`src/rtl/ahb_slave_pkg.sv`:
```
// Shared types and constants for the AHB-Lite slave control pipe of the USB
// endpoint buffer interface.
package ahb_slave_pkg;

  typedef enum logic [2:0] {
    IDLE  = 3'd0,
    WRITE = 3'd1,
    READ  = 3'd2,
    ERR1  = 3'd3,
    ERR2  = 3'd4
  } ctrl_state_t;

  typedef enum logic [2:0] {
    REG_NONE    = 3'd0,
    REG_STATUS  = 3'd1,
    REG_ERRCODE = 3'd2,
    REG_OCC     = 3'd3,
    REG_TXSIZE  = 3'd4
  } reg_sel_t;

  localparam logic [1:0] HTRANS_IDLE   = 2'd0;
  localparam logic [1:0] HTRANS_BUSY   = 2'd1;
  localparam logic [1:0] HTRANS_NONSEQ = 2'd2;
  localparam logic [1:0] HTRANS_SEQ    = 2'd3;

  // Register offsets relative to the end of the data-buffer window.
  localparam int unsigned OFF_STATUS  = 0;
  localparam int unsigned OFF_ERRCODE = 2;
  localparam int unsigned OFF_OCC     = 4;
  localparam int unsigned OFF_TXSIZE  = 8;

  // Only NONSEQ and SEQ carry a real transfer.
  function automatic logic htrans_active(input logic [1:0] htrans);
    return (htrans == HTRANS_NONSEQ) || (htrans == HTRANS_SEQ);
  endfunction

endpackage

```
`src/rtl/ahb_addr_decode.sv`:
```
// Combinational address-phase decoder: classifies an access as buffer or
// register, and flags size, alignment and access-permission errors.
module ahb_addr_decode
  import ahb_slave_pkg::*;
#(
  parameter int unsigned ADDR_W    = 7,
  parameter int unsigned BUF_BYTES = 64,
  parameter int unsigned MAX_HSIZE = 2
) (
  input  logic [ADDR_W-1:0] haddr_i,
  input  logic [2:0]        hsize_i,
  input  logic              hwrite_i,
  output logic              buf_access_o,
  output reg_sel_t          reg_sel_o,
  output logic              legal_o
);

  localparam logic [ADDR_W-1:0] A_STATUS  = ADDR_W'(BUF_BYTES + OFF_STATUS);
  localparam logic [ADDR_W-1:0] A_ERRCODE = ADDR_W'(BUF_BYTES + OFF_ERRCODE);
  localparam logic [ADDR_W-1:0] A_OCC     = ADDR_W'(BUF_BYTES + OFF_OCC);
  localparam logic [ADDR_W-1:0] A_TXSIZE  = ADDR_W'(BUF_BYTES + OFF_TXSIZE);

  logic aligned;
  logic size_ok;
  logic reg_ok;

  // Decode window, register index and legality of the presented access.
  always_comb begin
    // NOTE: every output of a combinational block gets a default first, so no
    // path leaves a value held and no latch is inferred.
    aligned      = 1'b1;
    size_ok      = (hsize_i <= 3'(MAX_HSIZE));
    buf_access_o = (haddr_i < ADDR_W'(BUF_BYTES));
    reg_sel_o    = REG_NONE;
    reg_ok       = 1'b0;

    // Low hsize address bits must be zero for a naturally aligned access.
    for (int i = 0; i < int'(ADDR_W); i++) begin
      if ((i < int'(hsize_i)) && haddr_i[i]) aligned = 1'b0;
    end

    case (haddr_i)
      A_STATUS: begin
        reg_sel_o = REG_STATUS;
        reg_ok    = !hwrite_i && (hsize_i <= 3'd1);
      end
      A_ERRCODE: begin
        reg_sel_o = REG_ERRCODE;
        reg_ok    = !hwrite_i && (hsize_i <= 3'd1);
      end
      A_OCC: begin
        reg_sel_o = REG_OCC;
        reg_ok    = !hwrite_i && (hsize_i == 3'd0);
      end
      A_TXSIZE: begin
        reg_sel_o = REG_TXSIZE;
        reg_ok    = (hsize_i == 3'd0);
      end
      default: ;
    endcase

    legal_o = size_ok && aligned && (buf_access_o || reg_ok);
  end

endmodule

```
`src/rtl/ahb_slave_ctrl_pipe.sv`:
```
// AHB-Lite slave control FSM for the USB endpoint buffer: registers the
// address phase, drives buffer strobes in the data phase with wait states and
// a timeout, and produces the two-cycle ERROR response.
module ahb_slave_ctrl_pipe
  import ahb_slave_pkg::*;
#(
  parameter int unsigned ADDR_W    = 7,
  parameter int unsigned BUF_BYTES = 64,
  parameter int unsigned MAX_HSIZE = 2,
  parameter int unsigned MAX_WAIT  = 15
) (
  input  logic              clk,
  input  logic              rst,
  input  logic [ADDR_W-1:0] haddr,
  input  logic [1:0]        htrans,
  input  logic [2:0]        hsize,
  input  logic              hwrite,
  input  logic              hsel,
  input  logic              buf_ready,
  output ctrl_state_t       state,
  output logic              hready,
  output logic              hresp,
  output logic              store_tx_data,
  output logic              get_rx_data,
  output logic [ADDR_W-1:0] data_addr,
  output logic [1:0]        data_size,
  output reg_sel_t          reg_sel,
  output logic              tx_packet_size_changed
);

  localparam int unsigned WAIT_W = $clog2(MAX_WAIT + 1);

  ctrl_state_t       state_q, state_d;
  logic [WAIT_W-1:0] wait_cnt_q, wait_cnt_d;
  logic [ADDR_W-1:0] data_addr_q, data_addr_d;
  logic [1:0]        data_size_q, data_size_d;
  reg_sel_t          reg_sel_q, reg_sel_d;
  logic              data_buf_q, data_buf_d;

  logic              dec_buf;
  reg_sel_t          dec_reg_sel;
  logic              dec_legal;
  logic              accept;

  ahb_addr_decode #(
    .ADDR_W   (ADDR_W),
    .BUF_BYTES(BUF_BYTES),
    .MAX_HSIZE(MAX_HSIZE)
  ) u_decode (
    .haddr_i     (haddr),
    .hsize_i     (hsize),
    .hwrite_i    (hwrite),
    .buf_access_o(dec_buf),
    .reg_sel_o   (dec_reg_sel),
    .legal_o     (dec_legal)
  );

  // Data-phase outputs, wait counting and next-state / address-phase capture.
  always_comb begin
    state_d                = state_q;
    wait_cnt_d             = wait_cnt_q;
    data_addr_d            = data_addr_q;
    data_size_d            = data_size_q;
    reg_sel_d              = reg_sel_q;
    data_buf_d             = data_buf_q;
    hready                 = 1'b1;
    hresp                  = 1'b0;
    store_tx_data          = 1'b0;
    get_rx_data            = 1'b0;
    tx_packet_size_changed = 1'b0;
    accept                 = 1'b0;

    case (state_q)
      WRITE, READ: begin
        if (data_buf_q) begin
          if (!buf_ready && (wait_cnt_q == WAIT_W'(MAX_WAIT))) begin
            // Timeout: strobe withdrawn, error response follows.
            hready     = 1'b0;
            wait_cnt_d = '0;
            state_d    = ERR1;
          end else begin
            store_tx_data = (state_q == WRITE);
            get_rx_data   = (state_q == READ);
            hready        = buf_ready;
            wait_cnt_d    = buf_ready ? '0 : wait_cnt_q + WAIT_W'(1);
          end
        end else begin
          // Register accesses always finish in one data-phase cycle.
          tx_packet_size_changed = (state_q == WRITE) && (reg_sel_q == REG_TXSIZE);
        end
      end
      ERR1: begin
        hready  = 1'b0;
        hresp   = 1'b1;
        state_d = ERR2;
      end
      ERR2: begin
        hresp = 1'b1;
      end
      default: ;
    endcase

    // Any cycle that ends a data phase may take the next address phase.
    if (hready) begin
      accept = hsel && htrans_active(htrans);
      if (accept) begin
        data_addr_d = haddr;
        data_size_d = hsize[1:0];
        reg_sel_d   = dec_reg_sel;
        data_buf_d  = dec_buf;
        if (!dec_legal)  state_d = ERR1;
        else if (hwrite) state_d = WRITE;
        else             state_d = READ;
      end else begin
        state_d = IDLE;
      end
    end
  end

  // State and data-phase registers with synchronous reset.
  always_ff @(posedge clk) begin
    // NOTE: sequential state uses non-blocking assignments so every register
    // samples the pre-edge values regardless of statement order.
    if (rst) begin
      state_q     <= IDLE;
      wait_cnt_q  <= '0;
      data_addr_q <= '0;
      data_size_q <= '0;
      reg_sel_q   <= REG_NONE;
      data_buf_q  <= 1'b0;
    end else begin
      state_q     <= state_d;
      wait_cnt_q  <= wait_cnt_d;
      data_addr_q <= data_addr_d;
      data_size_q <= data_size_d;
      reg_sel_q   <= reg_sel_d;
      data_buf_q  <= data_buf_d;
    end
  end

  assign state     = state_q;
  assign data_addr = data_addr_q;
  assign data_size = data_size_q;
  assign reg_sel   = reg_sel_q;

endmodule

```
`config.mk`:
```
export PLATFORM = asap7
export DESIGN_NAME = ahb_slave_ctrl_pipe
export DESIGN_NICKNAME = d
export VERILOG_FILES = /design/src/rtl/ahb_slave_pkg.sv /design/src/rtl/ahb_addr_decode.sv /design/src/rtl/ahb_slave_ctrl_pipe.sv
export SDC_FILE = /design/constraint.sdc
export NUM_CORES = 1
export LEC_CHECK = 0
export BUFFER_PORTS_ARGS = -buffer_cell BUFx4_ASAP7_75t_R
export CORE_UTILIZATION = 48
export CORNER = BC
export CTS_CLUSTER_DIAMETER = 8
export DETAILED_ROUTE_END_ITERATION = 6
export PLACE_DENSITY = 0.8
export SYNTH_ARGS = -nofsm -noshare
export SYNTH_HDL_FRONTEND = slang
export SYNTH_SLANG_ARGS = --single-unit
```
`constraint.sdc`:
```
# times in ps, capacitances in fF
create_clock -name clk -period 293 [get_ports clk]
set_input_delay 14.65 -clock clk [delete_from_list [all_inputs] [get_ports clk]]
set_output_delay 14.65 -clock clk [all_outputs]
set_load 0.5 [all_outputs]
```
==> impl_metrics.tcl, run 1 <==
set metrics [dict create \
    hold_violations 0 \
    synth_most_common_cell "INVx1" \
    syn_nets 144 \
    skew_ps 2.46 \
    n_antenna_cell 0 \
    cp.arrival_ps 255 \
    grt_first_pass_wirelength_um 490 \
    cp-end-kind "flip-flop" \
    drt_wl_total_um 295 \
    chipHeight_um 7.73 \
    start_util 0.514 \
    drv_slew 0 \
    worstHoldStart "haddr[3]" \
    drv_cap 0 \
    ys_warn_count 1 \
    syn_to_final_growth_pct 27.9 \
    fillers 175 \
    drt-vias-per-instance 6.05 \
    required_ps 320 \
    powerDensity_nw_per_um2 9840 \
    slowest_stage "OR4x1" \
    path_class "flip-flop to flip-flop" \
    path_cells "XNOR2x1, OR4x1, NAND3x2, OR2x2, OA211x2" \
    worst_pin_slew_ps 69.9 \
    grt_max_degree 15 \
    num_rows 20 \
    fin_total_pwr_uw 198 \
    cp_num_buf_inv 0 \
    place.port_buffers 35 \
    fin_crit_sh 0.778 \
    vias 1209 \
    die_w_um 7.73 \
    worst_r2r_endpoint "data_addr[0]" \
    ant_nets 0 \
    seq_area_frac_synth 0.370 \
    synth_top_area_share 0.370 \
    ioPinCount 37 \
    ir_drop_mv 5.85 \
    cts_setup_buffers 0 \
    p_leak_nw 12.8 \
    min_period_ps 228 \
    synth_common_cells "INVx1 (23), DFFHQNx1 (20), OA211x2 (12)" \
    drt-initial-drc-count 19 \
    cts-resized-gates 0 \
    fin_tns_setup_ps 0 \
    setup_slack_ps 65.2 \
    relSlewSlack 0.781 \
    synth.distinct_cells 29 \
    dp_worst_setup_slack_ps 64.0 \
    globalRouteOverflowTotal 0 \
    dr_wl_m4_um 23 \
    drc 0 \
    wl_m3_um 134 \
    max_freq_mhz 4390 \
    async_flop_share 0 \
    ys_top_cells_by_area "DFFHQNx1 (37%), OA211x2 (8.9%), INVx1 (6.4%), OR4x1 (4.5%), AOI21x1 (4.4%)" \
    synth_area_um2 15.7 \
    cts_tree "built" \
    coreArea_um2 30.6 \
    hold_path_class "input port to flip-flop" \
    cts-root-buf "BUFx2" \
    cts_buffers 3 \
    reg2regPathDepth 5 \
    post_dp_cell_area_um2 19.8 \
    dr.pass1.iters 2 \
    hold_depth 3 \
    yosysTopAreaCell "DFFHQNx1" \
    final_nets 179 \
    path_clk_slew_ps 23 \
    design_area_um2 20.1 \
    synthCells 127 \
    rrSetupSlack_ps 65 \
    cts_hold_buffers 1 \
    syn_area_per_cell_um2 0.124 \
    grt_setup_unrepaired "false" \
    ys_ff_latch 20 \
    yosys_most_used_dff "DFFHQNx1" \
    cts_sinks 20 \
    cp_slowest_stage_delay_ps 55 \
    grt_pass1_vias 1192 \
    hold_slack_ps 3.63 \
    grt.total_usage 0.0635 \
    status "completed" \
    clock_latency_ps 34 \
    cts_max_level 1 \
    wire_per_inst_um 1.48 \
    cp-start-kind "flip-flop" \
    worst_path_dominant_cell_family "simple AND/OR/NAND/NOR gates" \
    hold_end "reg_sel[1]" \
    gp_congestion 0.484 \
    cts_buffer_depth 2 \
    drive_above_1_share 0.438 \
    setup_viol 0 \
    place_hpwl_um 244 \
    wl_m2_um 111 \
    worstPathMaxFanout 14 \
    dieArea_um2 59.7 \
    rr_startpoint "state[1]" \
]
==> through the flow <==
step | std cells | utilization
3_3_place_gp | 196 | 0.648
2_1_floorplan | 127 | -
6_report | 200 | 0.658
5_1_grt | 200 | 0.658
4_1_cts | 200 | 0.658
3_5_place_dp | 196 | 0.648
==> report_power, final <==
part | switching (mW) | internal, mW
clock | 0.0305 | 0.0141
combinational | 0.0173 | 0.0253
sequential | 0.00297 | 0.108
==> sequential cells by signal, indices dropped and copies added (netlist names) <==
register    count
wait_cnt_q      4
data_addr       7
data_buf_q      1
data_size       2
state           3
reg_sel         3
==> metal layers <==
metal	vias to the layer above	GRT usage	share of wire
M1	492	-	-
M2	620	0.129	0.38
M3	70	0.124	0.45
M4	27	0.0210	0.078
M5	0	0.0386	0.081
M6	0	0	0
M7	-	0	0
==> logic make-up after synthesis <==
kind of cell	share of synthesized area
buf+inv	0.108
fa+ha+maj	0.00833
simple gates	0.280
xor+xnor	0.0213
compound gates	0.212
flops	0.370
==> worst min-delay path, cell delays in order <==
cell	delay (ps)
BUFx4	16
OR4x1	13
AOI21x1	7
==> area by class of cell <==
type / instances / area [µm²] / area share
inverter: 24 / 1.06 / 0.0529
tap: 40 / 1.17 / 0.0579
sequential: 20 / 5.83 / 0.290
multi-input combinational: 77 / 8.21 / 0.408
clock buffer: 3 / 0.219 / 0.0109
timing repair buffer: 36 / 3.65 / 0.181
==> worst max path at each step <==
stage / startpoint / to / slack [ps] / depth (start not counted)
after floorplan: state[1] / data_addr[2] / 95 / 7
after global placement: state[1] / data_size[0] / 65 / 5
after detailed placement: state[1] / data_addr[0] / 64 / 5
after CTS: state[1] / hready / 65 / 4
after global routing: state[1] / data_addr[0] / 56 / 5
final: state[1] / data_addr[0] / 65 / 5
==> cells in the final DEF, fill, tap and decap left out <==
master    instances
AND2x2            4
BUFx4            35
XNOR2x1           1
AOI21x1           6
INVx2             1
OA211x2          12
BUFx2             4
AO221x1           1
NAND3x2           1
INVx1            23
XNOR2x2           1
OAI21x1           1
NOR2x1            2
OR2x2             8
OR3x2             1
AND4x1            2
OR4x1             7
MAJx2             1
AND3x1            3
OR3x4             1
OA21x2            1
DFFHQNx1         20
OR3x1             7
NAND2x1           8
AOI211x1          2
AO21x1            6
NOR3x1            1
No activity file was read; power rests on OpenSTA's default activity.
==> run 2: changes to the inputs <==
--- a/config.mk
+++ b/config.mk
@@ -6,11 +6,11 @@
 export NUM_CORES = 1
 export LEC_CHECK = 0
 export BUFFER_PORTS_ARGS = -buffer_cell BUFx4_ASAP7_75t_R
-export CORE_UTILIZATION = 48
+export CORE_UTILIZATION = 47
 export CORNER = BC
 export CTS_CLUSTER_DIAMETER = 8
 export DETAILED_ROUTE_END_ITERATION = 6
-export PLACE_DENSITY = 0.8
+export PLACE_DENSITY = 0.81
 export SYNTH_ARGS = -nofsm -noshare
 export SYNTH_HDL_FRONTEND = slang
 export SYNTH_SLANG_ARGS = --single-unit
==> constraint.sdc (replaced) <==
# times in ps, capacitances in fF
create_clock -name clk -period 200 [get_ports clk]
set_input_delay 10 -clock clk [delete_from_list [all_inputs] [get_ports clk]]
set_output_delay 10 -clock clk [all_outputs]
set_load 0.5 [all_outputs]
==> run 2 against run 1 <==
Against the previous run: sequential power is 45% higher; sequential share of layout area is 1.4 points lower; via count is 6.0% higher; global-route usage is 0.87 points higher; hold slack worse by 3.3 ps; critical path depth stayed put; core utilization is 0.49 points lower; register-to-register slack worse by 60 ps; highest routed layer unchanged.
==> impl_metrics.tcl, run 2 (synthesized netlist as in run 1, its figures left out) <==
set metrics [dict create \
    min_period_ps 197 \
    dr.pass1.iters 3 \
    hold_path_class "input port to flip-flop" \
    drt-vias-per-instance 5.99 \
    wire_per_inst_um 1.54 \
    rrSetupSlack_ps 5 \
    skew_ps 3.08 \
    ant_nets 0 \
    n_antenna_cell 0 \
    max_freq_mhz 5070 \
    globalRouteOverflowTotal 0 \
    reg2regPathDepth 6 \
    ioPinCount 37 \
    grt_pass1_vias 1303 \
    setup_viol 0 \
    syn_to_final_growth_pct 34.5 \
    layout_common_cells "BUFx4 (35), INVx1 (23), DFFHQNx1 (19)" \
    final_nets 190 \
    crit_start "state[1]" \
    place_hpwl_um 257 \
    drv_cap 0 \
    cts_buffers 3 \
    ir_drop_mv 8.10 \
    hold_depth 3 \
    worstHoldStart "rst" \
    cp.arrival_ps 187 \
    clock_latency_ps 36 \
    grt.total_usage 0.0723 \
    fin_total_pwr_uw 306 \
    drv_slew 0 \
    vias 1281 \
    powerDensity_nw_per_um2 14400 \
    drc 0 \
    dr_wl_m4_um 21 \
    num_rows 21 \
    status "completed" \
    cts-root-buf "BUFx2" \
    cp-start-kind "flip-flop" \
    place.port_buffers 35 \
    drt_wl_total_um 330 \
    worst_pin_slew_ps 61.6 \
    grt_setup_unrepaired "true" \
    drive_above_1_share 0.483 \
    worst_r2r_endpoint "data_buf_q" \
    place_inst 202 \
    worstPathMaxFanout 8 \
    relSlewSlack 0.807 \
    fin_crit_sh 0.987 \
    die_w_um 7.79 \
    rr_startpoint "state[1]" \
    coreArea_um2 32.5 \
    hold_end "wait_cnt_q[2]" \
    top_layer_used "M5" \
    cts_buffer_depth 2 \
    hold_violations 0 \
    cts_tree "built" \
    path_class "flip-flop to primary output" \
    grt_max_degree 15 \
    grt_first_pass_wirelength_um 550 \
    cp-end-kind "primary output" \
    required_ps 190 \
    largest_reg_flops 7 \
    wl_m2_um 107 \
    start_util 0.485 \
    gp_congestion 0.483 \
    final_common_cell "BUFx4" \
    p_leak_nw 14.0 \
    cp_slowest_stage_delay_ps 46 \
    path_clk_slew_ps 27 \
    cts_sinks 20 \
    wl_m3_um 178 \
    chipHeight_um 7.79 \
    slowest_stage "DFFHQNx1" \
    drt-initial-drc-count 13 \
    stdcell_count 214 \
    path_cells "XNOR2x1, OR4x1, BUFx3, AND2x2, BUFx4" \
    fillers 183 \
    cts_max_level 1 \
    dieArea_um2 60.7 \
]
[run 2: cell types whose count changed in the layout (fill, tap and decap cells not counted)]
cell,change
BUFx2,+4
BUFx3,+7
DFFHQNx1,-1
DFFHQNx2,+1
INVx3,+1
[run 2: routing by layer]
layer	track usage	up-vias
M1	-	516
M2	0.126	664
M3	0.168	72
M4	0.0217	29
M5	0.0349	0
M6	0	0
M7	0	-
[run 2: final cells by class]
class | count | area, µm² | area share
Clock inverter | 1 | 0.0729 | 0.00344
Timing Repair Buffer | 47 | 4.55 | 0.215
Inverter | 24 | 1.06 | 0.0502
Sequential cell | 20 | 5.85 | 0.276
Multi-Input combinational cell | 77 | 8.21 | 0.387
Clock buffer | 3 | 0.219 | 0.0103
Tap cell | 42 | 1.22 | 0.0578
[run 2: through the flow]
stage	setup TNS, ps	cell area [µm²]	setup slack (ps)	util	hold WS, ps
3_5_place_dp	0	20.3	8.23	0.624	29.6
5_1_grt	-3.18	21.2	-2.50	0.653	0.290
4_1_cts	0	21.0	2.06	0.648	0.0623
6_report	0	21.2	2.66	0.653	0.370
3_3_place_gp	0	20.3	11.5	0.624	29.4
2_1_floorplan	0	15.7	2.42	-	16.9
[run 2: how the worst max path moves through the flow]
| stage | endpoint | slack (ps) | cells after the start |
|---|---|---|---|
| after floorplan | data_addr[2] | 2 | 7 |
| after global placement | reg_sel[2] | 11 | 5 |
| after detailed placement | reg_sel[2] | 8 | 5 |
| after CTS | store_tx_data | 2 | 5 |
| after global routing | hready | -2 | 5 |
| final | hready | 3 | 5 |
[run 2: report_power, final]
group	leakage, nW	internal (mW)	switching (mW)
clock network	0.179	0.0234	0.0528
registers	3.31	0.158	0.00269
logic	10.6	0.0401	0.0287
total	14.0	0.222	0.0843
[run 2: worst max-delay path, delay by kind of cell, from the launching register on]
family                 cells  cell delay (ps)
XOR/XNOR                   1               21
buffers and inverters      2               37
flip-flops                 1               46
AND/OR/NAND/NOR            2               47
[run 2: timing repair]
action	in CTS	in global routing
hold buffers	4	1
resized for setup	1	0
pin swaps	1	1
setup buffers	2	1
endpoints found under the hold margin	8	1
endpoints found under the setup margin	3	5
==> run 3: changes to the inputs <==
--- a/config.mk
+++ b/config.mk
@@ -10,7 +10,7 @@
 export CORNER = BC
 export CTS_CLUSTER_DIAMETER = 8
 export DETAILED_ROUTE_END_ITERATION = 6
-export PLACE_DENSITY = 0.81
+export PLACE_DENSITY_LB_ADDON = 0.3
 export SYNTH_ARGS = -nofsm -noshare
 export SYNTH_HDL_FRONTEND = slang
 export SYNTH_SLANG_ARGS = --single-unit
==> run 3 against run 2 <==
Against the previous run: count of clock-buffer cells in the layout did not move; total power fell by 3.1%; non-clock buffer count did not move; final area barely moved; clock skew fell by 0.94 ps; sequential power barely moved; core utilization barely moved; hold slack improved by 0.35 ps; critical path depth did not move; combinational power rose by 0.7%; clock power fell by 13%; critical path type unchanged.
==> impl_metrics.tcl, run 3 (synthesized netlist as in run 1, its figures left out) <==
set metrics [dict create \
    status "completed" \
    skew_ps 2.14 \
    drt-initial-drc-count 8 \
    min_period_ps 194 \
    fillers 178 \
    final_nets 190 \
    drc 0 \
    cts_max_level 1 \
    largest_reg_flops 7 \
    start_util 0.485 \
    die_w_um 7.79 \
    grt.total_usage 0.0720 \
    stdcell_count 213 \
    relSlewSlack 0.861 \
    gp_congestion 0.475 \
    drv_slew 0 \
    ir_drop_mv 5.61 \
    cp.arrival_ps 184 \
    drive_above_1_share 0.480 \
    powerDensity_nw_per_um2 14000 \
    final_common_cell "BUFx4" \
    multiInputGateArea_um2 8.21 \
    n_antenna_cell 0 \
    layout_common_cells "BUFx4 (35), INVx1 (23), DFFHQNx1 (19)" \
    num_rows 21 \
    post_dp_cell_area_um2 20.4 \
    drt_wl_total_um 330 \
    clock_latency_ps 34 \
    syn_to_final_growth_pct 34.6 \
    p_leak_nw 14.2 \
    place_hpwl_um 256 \
    required_ps 190 \
    place_inst 204 \
    place.port_buffers 35 \
    max_freq_mhz 5160 \
    ioPinCount 37 \
    setup_viol 0 \
    cts_sinks 20 \
    hold_path_class "input port to flip-flop" \
    dr.pass1.iters 2 \
    cts_buffers 3 \
    ant_nets 0 \
    worstPathMaxFanout 8 \
    path_clk_slew_ps 24 \
    hold_violations 0 \
    coreArea_um2 32.5 \
    dp_worst_setup_slack_ps 16.0 \
    cts_tree "built" \
    cts_buffer_depth 2 \
    grt_first_pass_wirelength_um 555 \
    cts-root-buf "BUFx2" \
    design_area_um2 21.2 \
    vias 1307 \
    regArea_um2 5.85 \
    cp-start-kind "flip-flop" \
    drv_cap 0 \
    path_class "flip-flop to primary output" \
    globalRouteOverflowTotal 0 \
    setup_slack_ps 6.37 \
    dieArea_um2 60.7 \
    worst_pin_slew_ps 44.6 \
    drt-vias-per-instance 6.14 \
    cp-end-kind "primary output" \
    grt_max_degree 13 \
    chipHeight_um 7.79 \
    wire_per_inst_um 1.55 \
    grt_pass1_vias 1312 \
    fin_crit_sh 0.968 \
]
[run 3: power breakdown]
part	internal, mW	total, mW	switching, mW
Clock	0.0206	0.0663	0.0457
Sequential	0.158	0.161	0.00274
Combinational	0.0409	0.0694	0.0285
[run 3: path summary, 6_finish.rpt]
| path | from | to | slack [ps] | cells past startpoint |
|---|---|---|---|---|
| min | haddr[1] | reg_sel[0] | 0.7 | 3 |
| max | state[1] | hready | 6 | 5 |
| max reg2reg | state[1] | data_size[0] | 12 | 6 |
| min reg2reg | wait_cnt_q[2] | wait_cnt_q[2] | 50 | 2 |
[run 3: stage by stage]
step / hold slack [ps] / setup TNS, ps / utilization / total power [mW]
after floorplan: 16.9 / 0 / - / 0.206
after global placement: 29.2 / 0 / 0.629 / 0.234
after detailed placement: 29.5 / 0 / 0.629 / 0.234
after CTS: 0.0816 / 0 / 0.646 / 0.296
after global routing: 0.239 / -0.138 / 0.653 / 0.304
final: 0.721 / 0 / 0.653 / 0.297
[run 3: critical path: stages (launching register included)]
cell and delay [ps]:
DFFHQNx1 46, XNOR2x1 21, OR4x1 32, BUFx6f 18, AND2x2 15, BUFx4 17
[run 3: what timing repair did]
item                                    in CTS  in global routing
endpoints found under the setup margin       3                  3
endpoints found under the hold margin        7                  1
gates resized for setup                      1                  1
setup buffers                                2                  1
pin swaps                                    1                  1
hold buffers                                 2                  1
[run 3: layout make-up]
class                      instances  area share
clock buffer                       3      0.0103
inverter                          24      0.0502
multi-input combinational         77       0.387
sequential                        20       0.276
tap                               42      0.0578
timing repair buffer              47       0.219
[run 3: metal layers]
| layer | vias to the layer above | track usage | routed length (µm) |
|---|---|---|---|
| M5 | 0 | 0.0414 | 25 |
| M3 | 69 | 0.151 | 165 |
| M1 | 515 | - | - |
| M7 | - | 0 | 0 |
| M2 | 698 | 0.146 | 116 |
| M6 | 0 | 0 | 0 |
| M4 | 25 | 0.0147 | 23 |
